## src/rtl/addsub_selftest.sv

```systemverilog
// addsub_selftest -- built-in self-test controller for the 4-bit add/subtract
// unit (fourbit_addsub). A start pulse sweeps all 512 {sub,a,b} vectors
// through the unit. Each vector is held for SETTLE_CYCLES cycles. The result
// is then sampled and compared against a 5-bit golden model. The controller
// reports a pass/fail verdict, the mismatch count and the first failing vector.
//
// Parameters
//   SETTLE_CYCLES  cycles a vector is held before sampling (1..15)
//   STOP_ON_FAIL   1 = end the sweep at the first mismatch, 0 = full sweep
// Ports
//   clk, rst_n     clock (rising edge), asynchronous active-low reset
//   start          one-cycle sweep request, honoured only in IDLE or DONE
//   a_o, b_o, sub_o  vector driven to the adder (straight from idx)
//   s_i, cout_i    adder result
//   busy           sweep in progress (SETTLE or CHECK)
//   done           sweep finished, held until next start or reset
//   pass           done with zero mismatches
//   err_count      number of mismatching vectors (0..512)
//   first_fail     index of first mismatching vector, 0 if none
module addsub_selftest #(
   parameter int unsigned SETTLE_CYCLES = 2,
   parameter bit          STOP_ON_FAIL  = 1'b0
) (
   input  logic       clk,
   input  logic       rst_n,
   input  logic       start,
   output logic [3:0] a_o,
   output logic [3:0] b_o,
   output logic       sub_o,
   input  logic [3:0] s_i,
   input  logic       cout_i,
   output logic       busy,
   output logic       done,
   output logic       pass,
   output logic [9:0] err_count,
   output logic [8:0] first_fail
);

   typedef enum logic [1:0] {
      IDLE   = 2'd0,
      SETTLE = 2'd1,
      CHECK  = 2'd2,
      DONE   = 2'd3
   } state_t;

   // Settle counter runs 0 .. SETTLE_CYCLES-1 inside SETTLE.
   localparam logic [3:0] SETTLE_LAST = 4'(SETTLE_CYCLES - 1);

   state_t     state, state_nx;
   logic [8:0] idx, idx_nx;
   logic [3:0] cnt, cnt_nx;
   logic [9:0] err_nx;
   logic [8:0] first_fail_nx;
   logic [4:0] golden;
   logic       mismatch;

   // Vector index drives the adder directly.
   assign sub_o = idx[8];
   assign a_o   = idx[7:4];
   assign b_o   = idx[3:0];

   // Subtraction as a + ~b + 1; bit 4 is carry-out (1 = no borrow when subtracting).
   always_comb begin
      golden   = {1'b0, a_o} + {1'b0, (sub_o ? ~b_o : b_o)} + {4'b0000, sub_o};
      mismatch = ({cout_i, s_i} != golden);
   end

   always_comb begin
      state_nx      = state;
      idx_nx        = idx;
      cnt_nx        = cnt;
      err_nx        = err_count;
      first_fail_nx = first_fail;
      case (state)
         IDLE, DONE: begin
            if (start) begin
               idx_nx        = '0;
               cnt_nx        = '0;
               err_nx        = '0;
               first_fail_nx = '0;
               state_nx      = SETTLE;
            end
         end
         SETTLE: begin
            if (cnt == SETTLE_LAST) begin
               state_nx = CHECK;
            end else begin
               cnt_nx = cnt + 4'd1;
            end
         end
         CHECK: begin
            if (mismatch) begin
               err_nx = err_count + 10'd1;
               if (err_count == '0) begin
                  first_fail_nx = idx;
               end
            end
            // idx is left untouched on exit so the last/failing vector stays driven.
            if ((idx == '1) || (mismatch && STOP_ON_FAIL)) begin
               state_nx = DONE;
            end else begin
               idx_nx   = idx + 9'd1;
               cnt_nx   = '0;
               state_nx = SETTLE;
            end
         end
         default: state_nx = IDLE;
      endcase
   end

   always_ff @(posedge clk or negedge rst_n) begin
      if (!rst_n) begin
         state      <= IDLE;
         idx        <= '0;
         cnt        <= '0;
         err_count  <= '0;
         first_fail <= '0;
      end else begin
         state      <= state_nx;
         idx        <= idx_nx;
         cnt        <= cnt_nx;
         err_count  <= err_nx;
         first_fail <= first_fail_nx;
      end
   end

   always_comb begin
      busy = (state == SETTLE) || (state == CHECK);
      done = (state == DONE);
      pass = done && (err_count == '0);
   end

endmodule

```

## config.mk

```make
export PLATFORM = asap7
export DESIGN_NAME = addsub_selftest
export DESIGN_NICKNAME = d
export VERILOG_FILES = /design/src/rtl/addsub_selftest.sv
export SDC_FILE = /design/constraint.sdc
export NUM_CORES = 1
export LEC_CHECK = 0
export BUFFER_PORTS_ARGS = -buffer_cell BUFx2_ASAP7_75t_R
export CAP_MARGIN = 25
export CORE_ASPECT_RATIO = 1.5
export CORE_MARGIN = 0.75
export CORE_UTILIZATION = 33
export CORNER = BC
export CTS_BUF_LIST = BUFx16f_ASAP7_75t_R
export DETAILED_ROUTE_END_ITERATION = 7
export GPL_TIMING_DRIVEN = 0
export PLACE_DENSITY = 0.53
export SLEW_MARGIN = 20
export SYNTH_ARGS = -nofsm -noshare
export SYNTH_HDL_FRONTEND = slang
export SYNTH_SLANG_ARGS = --single-unit
```

## constraint.sdc

```tcl
# times in ps, capacitances in fF
create_clock -name clk -period 418 [get_ports clk]
set_clock_uncertainty 20 [all_clocks]
set_input_delay 62.7 -clock clk [delete_from_list [all_inputs] [get_ports clk]]
set_output_delay 62.7 -clock clk [all_outputs]
set_load 0.5 [all_outputs]
```

Yosys cells after proc, flatten, opt, wreduce, memory -nomap -nowiden

Cells that the tools add are included.

Register bits: 34
Bits of input ports: 8
Output and inout bits: 31
Word-level logic and storage cells: 52

Add/subtract/negate cells: 5
Equality and inequality tests: 12
Mux-type cells: 18
Bitwise gates (word level): 1
Reductions and logical operators: 11

Operator list:

| cell                                                 | count |
|---|---|
| two-way mux 9 bit                                    | 4 |
| one-hot mux 9 bit (2 select lines)                   | 2 |
| two-way mux 10 bit                                   | 2 |
| one-hot mux 10 bit (2 select lines)                  | 1 |
| two-way mux 4 bit                                    | 4 |
| != test 2 bit (second input constant)                | 6 |
| one-hot mux 4 bit (3 select lines)                   | 1 |
| adder 10 x 1 -> 10 bit (second input constant)       | 1 |
| logical NOT 10 bit                                   | 1 |
| adder 9 x 1 -> 9 bit (second input constant)         | 1 |
| equality test 9 bit (second input constant)          | 1 |
| AND reduction 3 bit                                  | 3 |
| two-way mux 2 bit                                    | 3 |
| one-hot mux 2 bit (3 select lines)                   | 1 |
| adder 4 x 4 -> 5 bit                                 | 1 |
| adder 5 x 1 -> 5 bit                                 | 1 |
| != test 5 bit                                        | 1 |
| adder 4 x 1 -> 4 bit (second input constant)         | 1 |
| equality test 2 bit (second input constant)          | 2 |
| equality test 4 x 1 -> 1 bit (second input constant) | 1 |
| inverter 4 bit                                       | 1 |
| AND reduction 4 bit                                  | 1 |
| equality test 2 x 1 -> 1 bit (second input constant) | 1 |
| logical NOT 2 bit                                    | 1 |
| other kinds (5)                                      | 5 |

Longest topological paths before layout

Gate-level depths: netlist of the first run.

Word-level depth: 7
Mapped depth: 12
Gate-level depth less buffers: 10

Least setup slack after synthesis of the first run

No wires, ideal clock.

Path kind: flip-flop to flip-flop
Start: register idx[4]
End: register first_fail[5]
Setup time: 14.7 ps
Data arrival time: 290.6 ps
Required time: 383.3 ps
Setup slack: 92.7 ps
Cell stages (with the launch flop): 12
Buffers on the path: 1
Period minus slack after synthesis: 325.3 ps
Path through: DFFASRHQNx1 -> INVx1 -> OA21x2 -> FAx1 -> XNOR2x2 -> XNOR2x2 -> XNOR2x2 -> AND4x1 -> AND3x2 -> BUFx2 -> AO221x1 -> OA21x2

Longest elaborated chain between the ends: 5

Ends and longest elaborated chain:

| item                          | line | RTL |
|---|---|---|
| start: declaration            | 50   | `logic [8:0] idx, idx_nx;` |
| start signal: assignment      | 120  | `idx <= idx_nx;` |
| adder 4 x 4 -> 5 bit          | 64   | `golden = {1'b0, a_o} + {1'b0, (sub_o ? ~b_o : b_o)} + {4'b0000, sub_o};` |
| adder 5 x 1 -> 5 bit          | 64   |  |
| != test 5 bit                 | 65   | `mismatch = ({cout_i, s_i} != golden);` |
| != test 2 bit (no line)       | --   |  |
| AND reduction 4 bit (no line) | --   |  |
| end signal: assignment        | 123  | `first_fail <= first_fail_nx;` |
| end: declaration              | 36   | `output logic [8:0] first_fail` |

No other way between the ends.
A chain may end at the register's enable or synchronous reset.

Final worst setup path of the first run

Start: register idx[4]
End: register first_fail[2]

The elaborated chain is that of the path after synthesis.

==> flow_summary_export.csv, run 1 <==
group,metric,value,unit
clock_tree,htreeDepth,2,
global_route,gr-usage-m4,0.0154,
global_route,grt_first_pass_wirelength,1.21,mm
synthesis,synth_area_leaders,"DFFASRHQNx1 (38%), AO21x1 (7.3%), INVx1 (4.8%), AO32x1 (4.2%), AO221x1 (3.9%)",
synthesis,synth_top_area_frac,0.383,
power,irDropWorstVdd,0.00321,V
global_route,gr-usage-m3,0.161,
global_route,grt_start_max_net_pins,35,
worst_setup_path,path_buf_inv,2,
clock_tree,clock_latency,32,ps
worst_setup_path,critPathTopFamily,"XOR/XNOR gates",
placement,io_buffer_count,38,
drt,wl_per_cell,1.80,um
cells_and_area,area_growth,25.6,%
synthesis,syn-cell-area,33.6,um^2
global_route,top_usage_layer,"M3",
outcome,status,"finished, final reports clean",
cells_and_area,finalInstanceArea,42.2,um^2
cells_and_area,antenna_cells,0,
power,p_seq_frac,0.232,
sta,final.min_clock_period,348,ps
worst_setup_path,worstRegToRegCells,11,
floorplanning,die_w,9.74,um
placement,place_congestion,0.549,
cells_and_area,fin_cells,416,
power,power.density,19500,mW/mm^2
clock_tree,cts_setup_buffers,0,
floorplanning,io_pins,39,
sta,worst_slew_pin_slew,118,ps
sta,max_slew_margin,0.632,
drt,ant_nets,0,
sta,fin_tns_setup,0,ps
global_route,grt_pass1_vias,2457,
synthesis,async_reset_ff_frac,1.00,
worst_setup_path,slowest_delay,55,ps
job,cap_violations,0,
worst_setup_path,critPathMostFrequentCell,"XNOR2x2",
power,p_int,517,uW
sta,timing.final.crit_share,0.833,
floorplanning,std_cell_rows,45,
drt,viasPerCell,6.13,
worst_setup_path,cp_max_fo,10,
power,clockPowerShare,0.200,
clock_tree,clockBufferDepth,2,
power,switching_power,309,uW
placement,hpwl,564,um
clock_tree,cts_hold_buffers,0,
worst_setup_path,arrival,346,ps
clock_tree,cts_buffers,5,
synthesis,ys.flop_type,"DFFASRHQNx1",
min_path,hold_depth,1,
clock_tree,cts_tree,"built",
clock_tree,cts_resized,0,
synthesis,synth_area_per_cell,0.136,um^2
floorplanning,die-area,135,um^2
clock_tree,root_buffer,"BUFx16f",
sta,finalHoldViolations,0,
sta,finalSetupViolCount,0,
drt,drt_first_pass_iters,5,
sta,rsz0062_at_grt,"no",
worst_setup_path,setup.worst_path.class,"reg -> reg",
worst_setup_path,path_depth,11,
synthesis,synth.distinct_cells,41,
worst_setup_path,start_kind,"flip-flop",
power,combPwrFrac,0.567,
placement,place_area,40.5,um^2
power,p_leak,0.0220,uW
synthesis,synth_top_area_cell,"DFFASRHQNx1",
global_route,grt_use_m2,0.135,
worst_setup_path,required,416,ps
cells_and_area,drive_above_1_share,0.353,
drt,routed_wl,748,um
cells_and_area,final_net_count,334,
synthesis,ys_ff_latch,34,
sta,finalMaxSlewViolations,0,
global_route,track_usage,0.0703,
worst_setup_path,crit_slowest_cell,"DFFASRHQNx1",
floorplanning,die_height,13.9,um
placement,dp.cells,408,
synthesis,synth_cells,247,
worst_setup_path,cp-end-kind,"flip-flop",
floorplanning,initial_core_util,0.337,
global_route,gr-total-overflow,0,
synthesis,yosysSeqAreaShare,0.383,
worst_setup_path,crit_chain,"INVx1 > OA21x2 > FAx1 > XNOR2x2 > XNOR2x2 > XNOR2x2 > AND4x1 > AND3x2 > BUFx2 > AO221x1 > OA21x2",
drt,vias,2548,
sta,fmax,2.87,GHz
clock_tree,clk_pin_slew,8,ps
clock_tree,cts_sinks,34,
power,p_sw_frac,0.374,
min_path,hold_class,"reg -> reg",
drt,drc,0,
floorplanning,core_area,99.7,um^2
drt,drt_iter0_drc,68,
sta,whs,28.9,ps
synthesis,yosys_warnings,1,
-- per-stage QoR --
stage                     power [uW]  utilization  setup slack [ps]
after global placement           662        0.406              71.9
after CTS                        832        0.424              70.1
after global routing             859        0.424              60.8
after detailed placement         664        0.406              71.7
after floorplan                  573            -              92.7
final                            826        0.424              69.9
-- worst paths after layout --
| check | end | slack [ps] | from |
|---|---|---|---|
| worst max-delay path | first_fail[2]$_DFFE_PN0P_ | 70 | idx[4]$_DFFE_PN0P_ |
| worst min-delay path | state[0]$_DFFE_PN0P_ | 29 | state[1]$_DFFE_PN0P_ |
| max in group asynchronous | err_count[8]$_DFFE_PN0P_ | 323 | rst_n |
| min in group asynchronous | idx[3]$_DFFE_PN0P_ | 30 | rst_n |
| worst min register to register | state[0]$_DFFE_PN0P_ | 29 | state[1]$_DFFE_PN0P_ |
| worst max register to register | first_fail[2]$_DFFE_PN0P_ | 70 | idx[4]$_DFFE_PN0P_ |
-- registers in the layout (all words and copies together), names as in the netlist --
signal / flops
cnt: 4
err_count: 10
first_fail: 9
idx: 9
state: 2
-- cell type report --
| type | count | area, um^2 |
|---|---|---|
| buffer | 14 | 1.50 |
| clock buffer | 5 | 1.60 |
| clock inverter | 3 | 0.160 |
| fill | 598 | 57.5 |
| inverter | 38 | 1.68 |
| multi-input combinational | 160 | 17.5 |
| sequential | 34 | 12.9 |
| tap | 90 | 2.62 |
| tie | 34 | 1.49 |
| timing repair buffer | 38 | 2.77 |
-- cells in the final DEF, fill, tap and decap left out, types with 2 or more instances in the layout --
master / count
OAI21x1: 4
OR4x2: 3
OR3x4: 2
XOR2x2: 4
BUFx6f: 3
AO21x1: 28
OA211x2: 7
TIEHIx1: 34
AOI22x1: 2
BUFx2: 45
AO221x1: 9
OR3x1: 7
DFFASRHQNx1: 34
AOI21x1: 3
AO32x1: 12
AND4x1: 4
INVx1: 39
OR4x1: 3
BUFx8: 2
NAND2x1: 9
BUFx16f: 5
NOR2x1: 13
OA21x2: 12
AND2x2: 8
OR2x2: 4
XNOR2x2: 8
AND3x1: 4
MAJx2: 3
-- power by group through the flow --
stage          sequential (uW)  combinational [uW]  clock (uW)
3_5_place_dp               194                 470           0
2_1_floorplan              189                 383           0
3_3_place_gp               193                 469           0
6_report                   192                 468         165
4_1_cts                    192                 472         168
5_1_grt                    195                 493         171
-- cells by family after synthesis --
logic type,synth area share
buffers and inverters,0.0945
XOR/XNOR,0.0624
adder cells (fa/ha/maj),0.0178
AND/OR/NAND/NOR,0.176
other,0.00130
flip-flops,0.383
AO/OA/AOI/OAI,0.265
-- routing by layer --
layer / share of wire / wire length (um) / vias to the layer above
M1: - / - / 982
M2: 0.35 / 260 / 1432
M3: 0.57 / 430 / 100
M4: 0.041 / 31 / 34
M5: 0.033 / 25 / 0
M6: 0 / 0 / 0
M7: 0 / 0 / -
-- cell usage after synthesis (4+ instances only) --
library cell / number
OR3x1: 7
AND4x1: 4
DFFASRHQNx1: 34
AO221x1: 9
AND3x1: 4
OA21x2: 12
AO21x1: 28
NOR2x1: 13
AND2x2: 8
NAND2x1: 9
XNOR2x2: 8
XOR2x2: 4
OR2x2: 4
AO32x1: 12
OAI21x1: 4
BUFx2: 7
INVx1: 37
OA211x2: 7
-- worst reg2reg max path, stage delays in order (launching register included) --
cell and delay, ps:
DFFASRHQNx1 55, INVx1 25, OA21x2 26, FAx1 26, XNOR2x2 32, XNOR2x2 21
XNOR2x2 20, AND4x1 22, AND3x2 25, BUFx2 25, AO221x1 22, OA21x2 16
Note: power is estimated with default switching activity, not from simulation.
==> run 2: changes to the inputs <==
PLACE_DENSITY = 0.55   (was 0.53)
clock period = 300 ps   (was 418 ps; I/O delays follow)
==> flow_summary_export.csv, run 2 (synthesis results as in run 1) <==
group,metric,value,unit
drt,viasPerCell,6.22,
cells_and_area,final_cell_mix,"BUFx2 (44), INVx1 (37), DFFASRHQNx1 (34), TIEHIx1 (34), AO21x1 (28)",
global_route,grt_start_max_net_pins,35,
cells_and_area,final_net_count,346,
worst_setup_path,cp-end-kind,"flip-flop",
clock_tree,clockBufferDepth,2,
clock_tree,clock_latency,31,ps
power,p_leak,0.0237,uW
worst_setup_path,setup.worst_path.class,"reg -> reg",
sta,whs,14.5,ps
worst_setup_path,crit_chain,"BUFx6f > XOR2x2 > FAx1 > XNOR2x2 > XNOR2x2 > XNOR2x2 > AND4x1 > AND3x4 > BUFx6f > AO221x1 > OA21x2",
floorplanning,io_pins,39,
cells_and_area,fin_cells,428,
floorplanning,core_area,99.7,um^2
worst_setup_path,required,297,ps
floorplanning,die_w,9.74,um
worst_setup_path,critPathMostFrequentCell,"XNOR2x2",
outcome,status,"finished, violations left",
clock_tree,htreeDepth,2,
clock_tree,cts_tree,"built",
floorplanning,std_cell_rows,45,
drt,ant_nets,0,
cells_and_area,antenna_cells,0,
placement,pre_cts_slack,-34.4,ps
placement,place_area,40.7,um^2
sta,fin_ws,-6.75,ps
cells_and_area,drive_above_1_share,0.382,
sta,finalMaxSlewViolations,0,
placement,place_congestion,0.531,
worst_setup_path,slowest_delay,42,ps
sta,max_slew_margin,0.635,
floorplanning,initial_core_util,0.337,
cells_and_area,area_growth,29.8,%
min_path,hold_class,"in -> async",
cells_and_area,regMostFlops,"err_count",
worst_setup_path,r2r_slack,-7,ps
drt,drt_first_pass_iters,4,
cells_and_area,finalInstanceArea,43.7,um^2
sta,worst_slew_pin_slew,117,ps
cells_and_area,fin_util,0.438,
worst_setup_path,crit_slowest_cell,"DFFASRHQNx1",
sta,timing.final.crit_share,1.02,
sta,finalSetupViolCount,19,
power,power.density,27000,mW/mm^2
global_route,track_usage,0.0709,
drt,drt_iter0_drc,73,
floorplanning,die_height,13.9,um
placement,hpwl,560,um
clock_tree,cts_sinks,34,
global_route,gr-total-overflow,0,
sta,final.min_clock_period,307,ps
job,cap_violations,0,
placement,io_buffer_count,38,
drt,vias,2664,
clock_tree,clk_pin_slew,8,ps
worst_setup_path,start_kind,"flip-flop",
clock_tree,cts_buffers,5,
global_route,grt_pass1_vias,2495,
worst_setup_path,arrival,304,ps
outcome,failed_checks,"setup timing",
floorplanning,die-area,135,um^2
cells_and_area,layout_commonest_cell,"BUFx2",
power,irDropWorstVdd,0.00593,V
worst_setup_path,cp_max_fo,6,
drt,routed_wl,781,um
sta,finalHoldViolations,0,
global_route,grt_first_pass_wirelength,1.21,mm
placement,dp.cells,408,
cells_and_area,largest_reg_flops,10,
clock_tree,cts_hold_buffers,0,
sta,rsz0062_at_grt,"yes",
drt,wl_per_cell,1.82,um
clock_tree,root_buffer,"BUFx16f",
cells_and_area,largestRegisters,"err_count: 10 flops, first_fail: 9 flops, idx: 9 flops",
sta,fmax,3.26,GHz
drt,drc,0,
run 2: path summary, 6_finish.rpt:
path                                       from                         to  cells after the start
min in group clk                          start       state[0]$_DFFE_PN0P_                      4
max reg2reg                  idx[1]$_DFFE_PN0P_  first_fail[8]$_DFFE_PN0P_                     11
min                                       rst_n         idx[4]$_DFFE_PN0P_                      1
max                          idx[1]$_DFFE_PN0P_  first_fail[8]$_DFFE_PN0P_                     11
min reg2reg                state[1]$_DFFE_PN0P_       state[0]$_DFFE_PN0P_                      1
max in group asynchronous                 rst_n   err_count[4]$_DFFE_PN0P_                      1
run 2: worst max-delay path, delay by kind of cell (launching register included):
| kind | cells | cell delay (ps) |
|---|---|---|
| adders and majority gates | 1 | 21 |
| xor gates and xnor gates | 4 | 91 |
| DFF | 1 | 42 |
| buffers and inverters | 2 | 32 |
| and+or+nand+nor | 2 | 51 |
| AOI/OAI and AO/OA | 2 | 33 |
run 2: repair_timing:
| action | 4_1_cts | 5_1_grt |
|---|---|---|
| gates cloned | 1 | 2 |
| pin swaps | 2 | 5 |
| endpoints found under the setup margin | 19 | 19 |
| setup buffers | 5 | 6 |
| resized for setup | 3 | 6 |
run 2: metrics by stage:
| stage | total power, uW | TNS (ps) |
|---|---|---|
| 3_5_place_dp | 925 | -571 |
| 6_report | 1180 | -95.5 |
| 3_3_place_gp | 921 | -550 |
| 5_1_grt | 1220 | -207 |
| 2_1_floorplan | 800 | -178 |
| 4_1_cts | 1180 | -167 |
run 2: final cells by class:
| cell class | count | area, um^2 |
|---|---|---|
| Fill cell | 570 | 56.1 |
| Multi-Input combinational cell | 161 | 17.8 |
| Sequential cell | 34 | 12.9 |
| Timing Repair Buffer | 51 | 4.05 |
| Tap cell | 90 | 2.62 |
| Inverter | 38 | 1.71 |
| Clock buffer | 5 | 1.60 |
| Tie cell | 34 | 1.49 |
| Buffer | 12 | 1.34 |
| Clock inverter | 3 | 0.160 |
run 2: power by group:
part           internal, uW  switching [uW]
combinational           358             321
sequential              223            44.4
clock                   155            77.8
run 2: per-layer routing:
layer	track usage	wire length, um
M7	0	0
M6	0	0
M5	0.0246	27
M4	0.0145	46
M3	0.166	449
M2	0.134	258
==> run 3: changes to the inputs <==
SKIP_CTS_REPAIR_TIMING = 1   (was unset)
==> flow_summary_export.csv, run 3 (synthesis results as in run 1) <==
group,metric,value,unit
cells_and_area,antenna_cells,0,
clock_tree,clockBufferDepth,2,
sta,fin_ws,-13.1,ps
global_route,track_usage,0.0696,
worst_setup_path,path_buf_inv,2,
clock_tree,clock_latency,32,ps
floorplanning,io_pins,39,
floorplanning,initial_core_util,0.337,
sta,fmax,3.19,GHz
drt,routed_wl,774,um
drt,drt_iter0_drc,80,
job,cap_violations,0,
placement,place_area,40.7,um^2
global_route,grt_pass1_vias,2447,
floorplanning,die_height,13.9,um
sta,timing.final.crit_share,1.04,
cells_and_area,largest_reg_flops,10,
clock_tree,cts_sinks,34,
cells_and_area,regMostFlops,"err_count",
clock_tree,clk_pin_slew,8,ps
global_route,grt_first_pass_wirelength,1.19,mm
worst_setup_path,crit_chain,"BUFx10 > XOR2x2 > FAx1 > XNOR2x2 > XNOR2x2 > XNOR2x2 > AND4x1 > AND3x4 > BUFx6f > AO221x1 > OA21x2",
global_route,gr-total-overflow,0,
sta,final.min_clock_period,313,ps
worst_setup_path,crit_slowest_cell,"DFFASRHQNx1",
cells_and_area,finalInstanceArea,43.7,um^2
floorplanning,core_area,99.7,um^2
global_route,grt_start_max_net_pins,35,
sta,fin_tns_setup,-205,ps
sta,max_slew_margin,0.626,
global_route,gr-usage-m4,0.0145,
sta,worst_slew_pin_slew,120,ps
drt,drc,0,
worst_setup_path,arrival,310,ps
placement,io_buffer_count,38,
placement,hpwl,560,um
worst_setup_path,setup.worst_path.class,"reg -> reg",
clock_tree,cts_tree,"built",
sta,rsz0062_at_grt,"yes",
drt,viasPerCell,6.26,
worst_setup_path,required,296,ps
cells_and_area,final_net_count,344,
worst_setup_path,cp-end-kind,"flip-flop",
min_path,hold_class,"in -> async",
global_route,top_usage_layer,"M3",
cells_and_area,largestRegisters,"err_count: 10 flops, first_fail: 9 flops, idx: 9 flops",
cells_and_area,fill_cells,563,
drt,wl_per_cell,1.82,um
drt,drt_first_pass_iters,4,
floorplanning,die-area,135,um^2
clock_tree,root_buffer,"BUFx16f",
clock_tree,cts_buffers,5,
power,power.density,27000,mW/mm^2
power,p_leak,0.0240,uW
cells_and_area,area_growth,29.9,%
floorplanning,die_w,9.74,um
clock_tree,htreeDepth,2,
worst_setup_path,cp_max_fo,5,
drt,vias,2665,
sta,finalHoldViolations,0,
worst_setup_path,critPathTopFamily,"XOR/XNOR gates",
sta,whs,14.2,ps
cells_and_area,layout_commonest_cell,"BUFx2",
worst_setup_path,start_kind,"flip-flop",
worst_setup_path,critPathMostFrequentCell,"XNOR2x2",
cells_and_area,drive_above_1_share,0.378,
sta,finalMaxSlewViolations,0,
worst_setup_path,slowest_delay,41,ps
outcome,status,"finished, violations left",
power,irDropWorstVdd,0.00591,V
drt,ant_nets,0,
global_route,grt_use_m2,0.133,
outcome,failed_checks,"setup timing",
cells_and_area,final_cell_mix,"BUFx2 (44), INVx1 (37), DFFASRHQNx1 (34), TIEHIx1 (34), AO21x1 (28)",
floorplanning,std_cell_rows,45,
global_route,gr-usage-m3,0.162,
sta,finalSetupViolCount,19,
placement,place_congestion,0.531,
-- run 3: cell count changes in the layout (fill, tap and decap cells not counted) --
cell	before	now
BUFx4f	1	0
BUFx3	10	6
BUFx6f	7	9
BUFx10	0	1
-- run 3: per-layer routing --
layer | vias to the layer above | wire length (um)
M1 | 1004 | -
M5 | 0 | 27
M6 | 0 | 0
M7 | - | 0
M3 | 129 | 448
M2 | 1495 | 252
M4 | 37 | 46
-- run 3: power by group --
group | internal, uW | switching, uW
Clock | 155 | 77.8
Combinational | 361 | 322
Sequential | 223 | 42.9
-- run 3: layout make-up --
| cell class | instances | area, um^2 | area share |
|---|---|---|---|
| inverter | 38 | 1.71 | 0.0390 |
| clock inverter | 3 | 0.160 | 0.00367 |
| sequential | 34 | 12.9 | 0.295 |
| buffer | 14 | 1.69 | 0.0387 |
| multi-input combinational | 161 | 17.8 | 0.407 |
| tie | 34 | 1.49 | 0.0340 |
| tap | 90 | 2.62 | 0.0601 |
| clock buffer | 5 | 1.60 | 0.0367 |
| timing repair buffer | 47 | 3.73 | 0.0854 |
-- run 3: metrics by stage --
stage	utilization	setup slack [ps]	power (uW)	instances
after global placement	0.408	-33.3	921	408
after CTS	0.426	-36.1	1160	416
after global routing	0.438	-19.1	1220	426
after detailed placement	0.408	-34.4	925	408
after floorplan	-	-11.9	800	280
final	0.438	-13.1	1180	426
-- run 3: final timing paths --
kind | from | to | slack, ps | depth (start not counted)
worst max register to register | idx[8]$_DFFE_PN0P_ | first_fail[0]$_DFFE_PN0P_ | -13 | 11
min in group clk | start | state[0]$_DFFE_PN0P_ | 24 | 4
worst min register to register | state[1]$_DFFE_PN0P_ | state[0]$_DFFE_PN0P_ | 28 | 1
worst max-delay path | idx[8]$_DFFE_PN0P_ | first_fail[0]$_DFFE_PN0P_ | -13 | 11
worst min-delay path | rst_n | idx[4]$_DFFE_PN0P_ | 14 | 1
max in group asynchronous | rst_n | err_count[4]$_DFFE_PN0P_ | 222 | 1
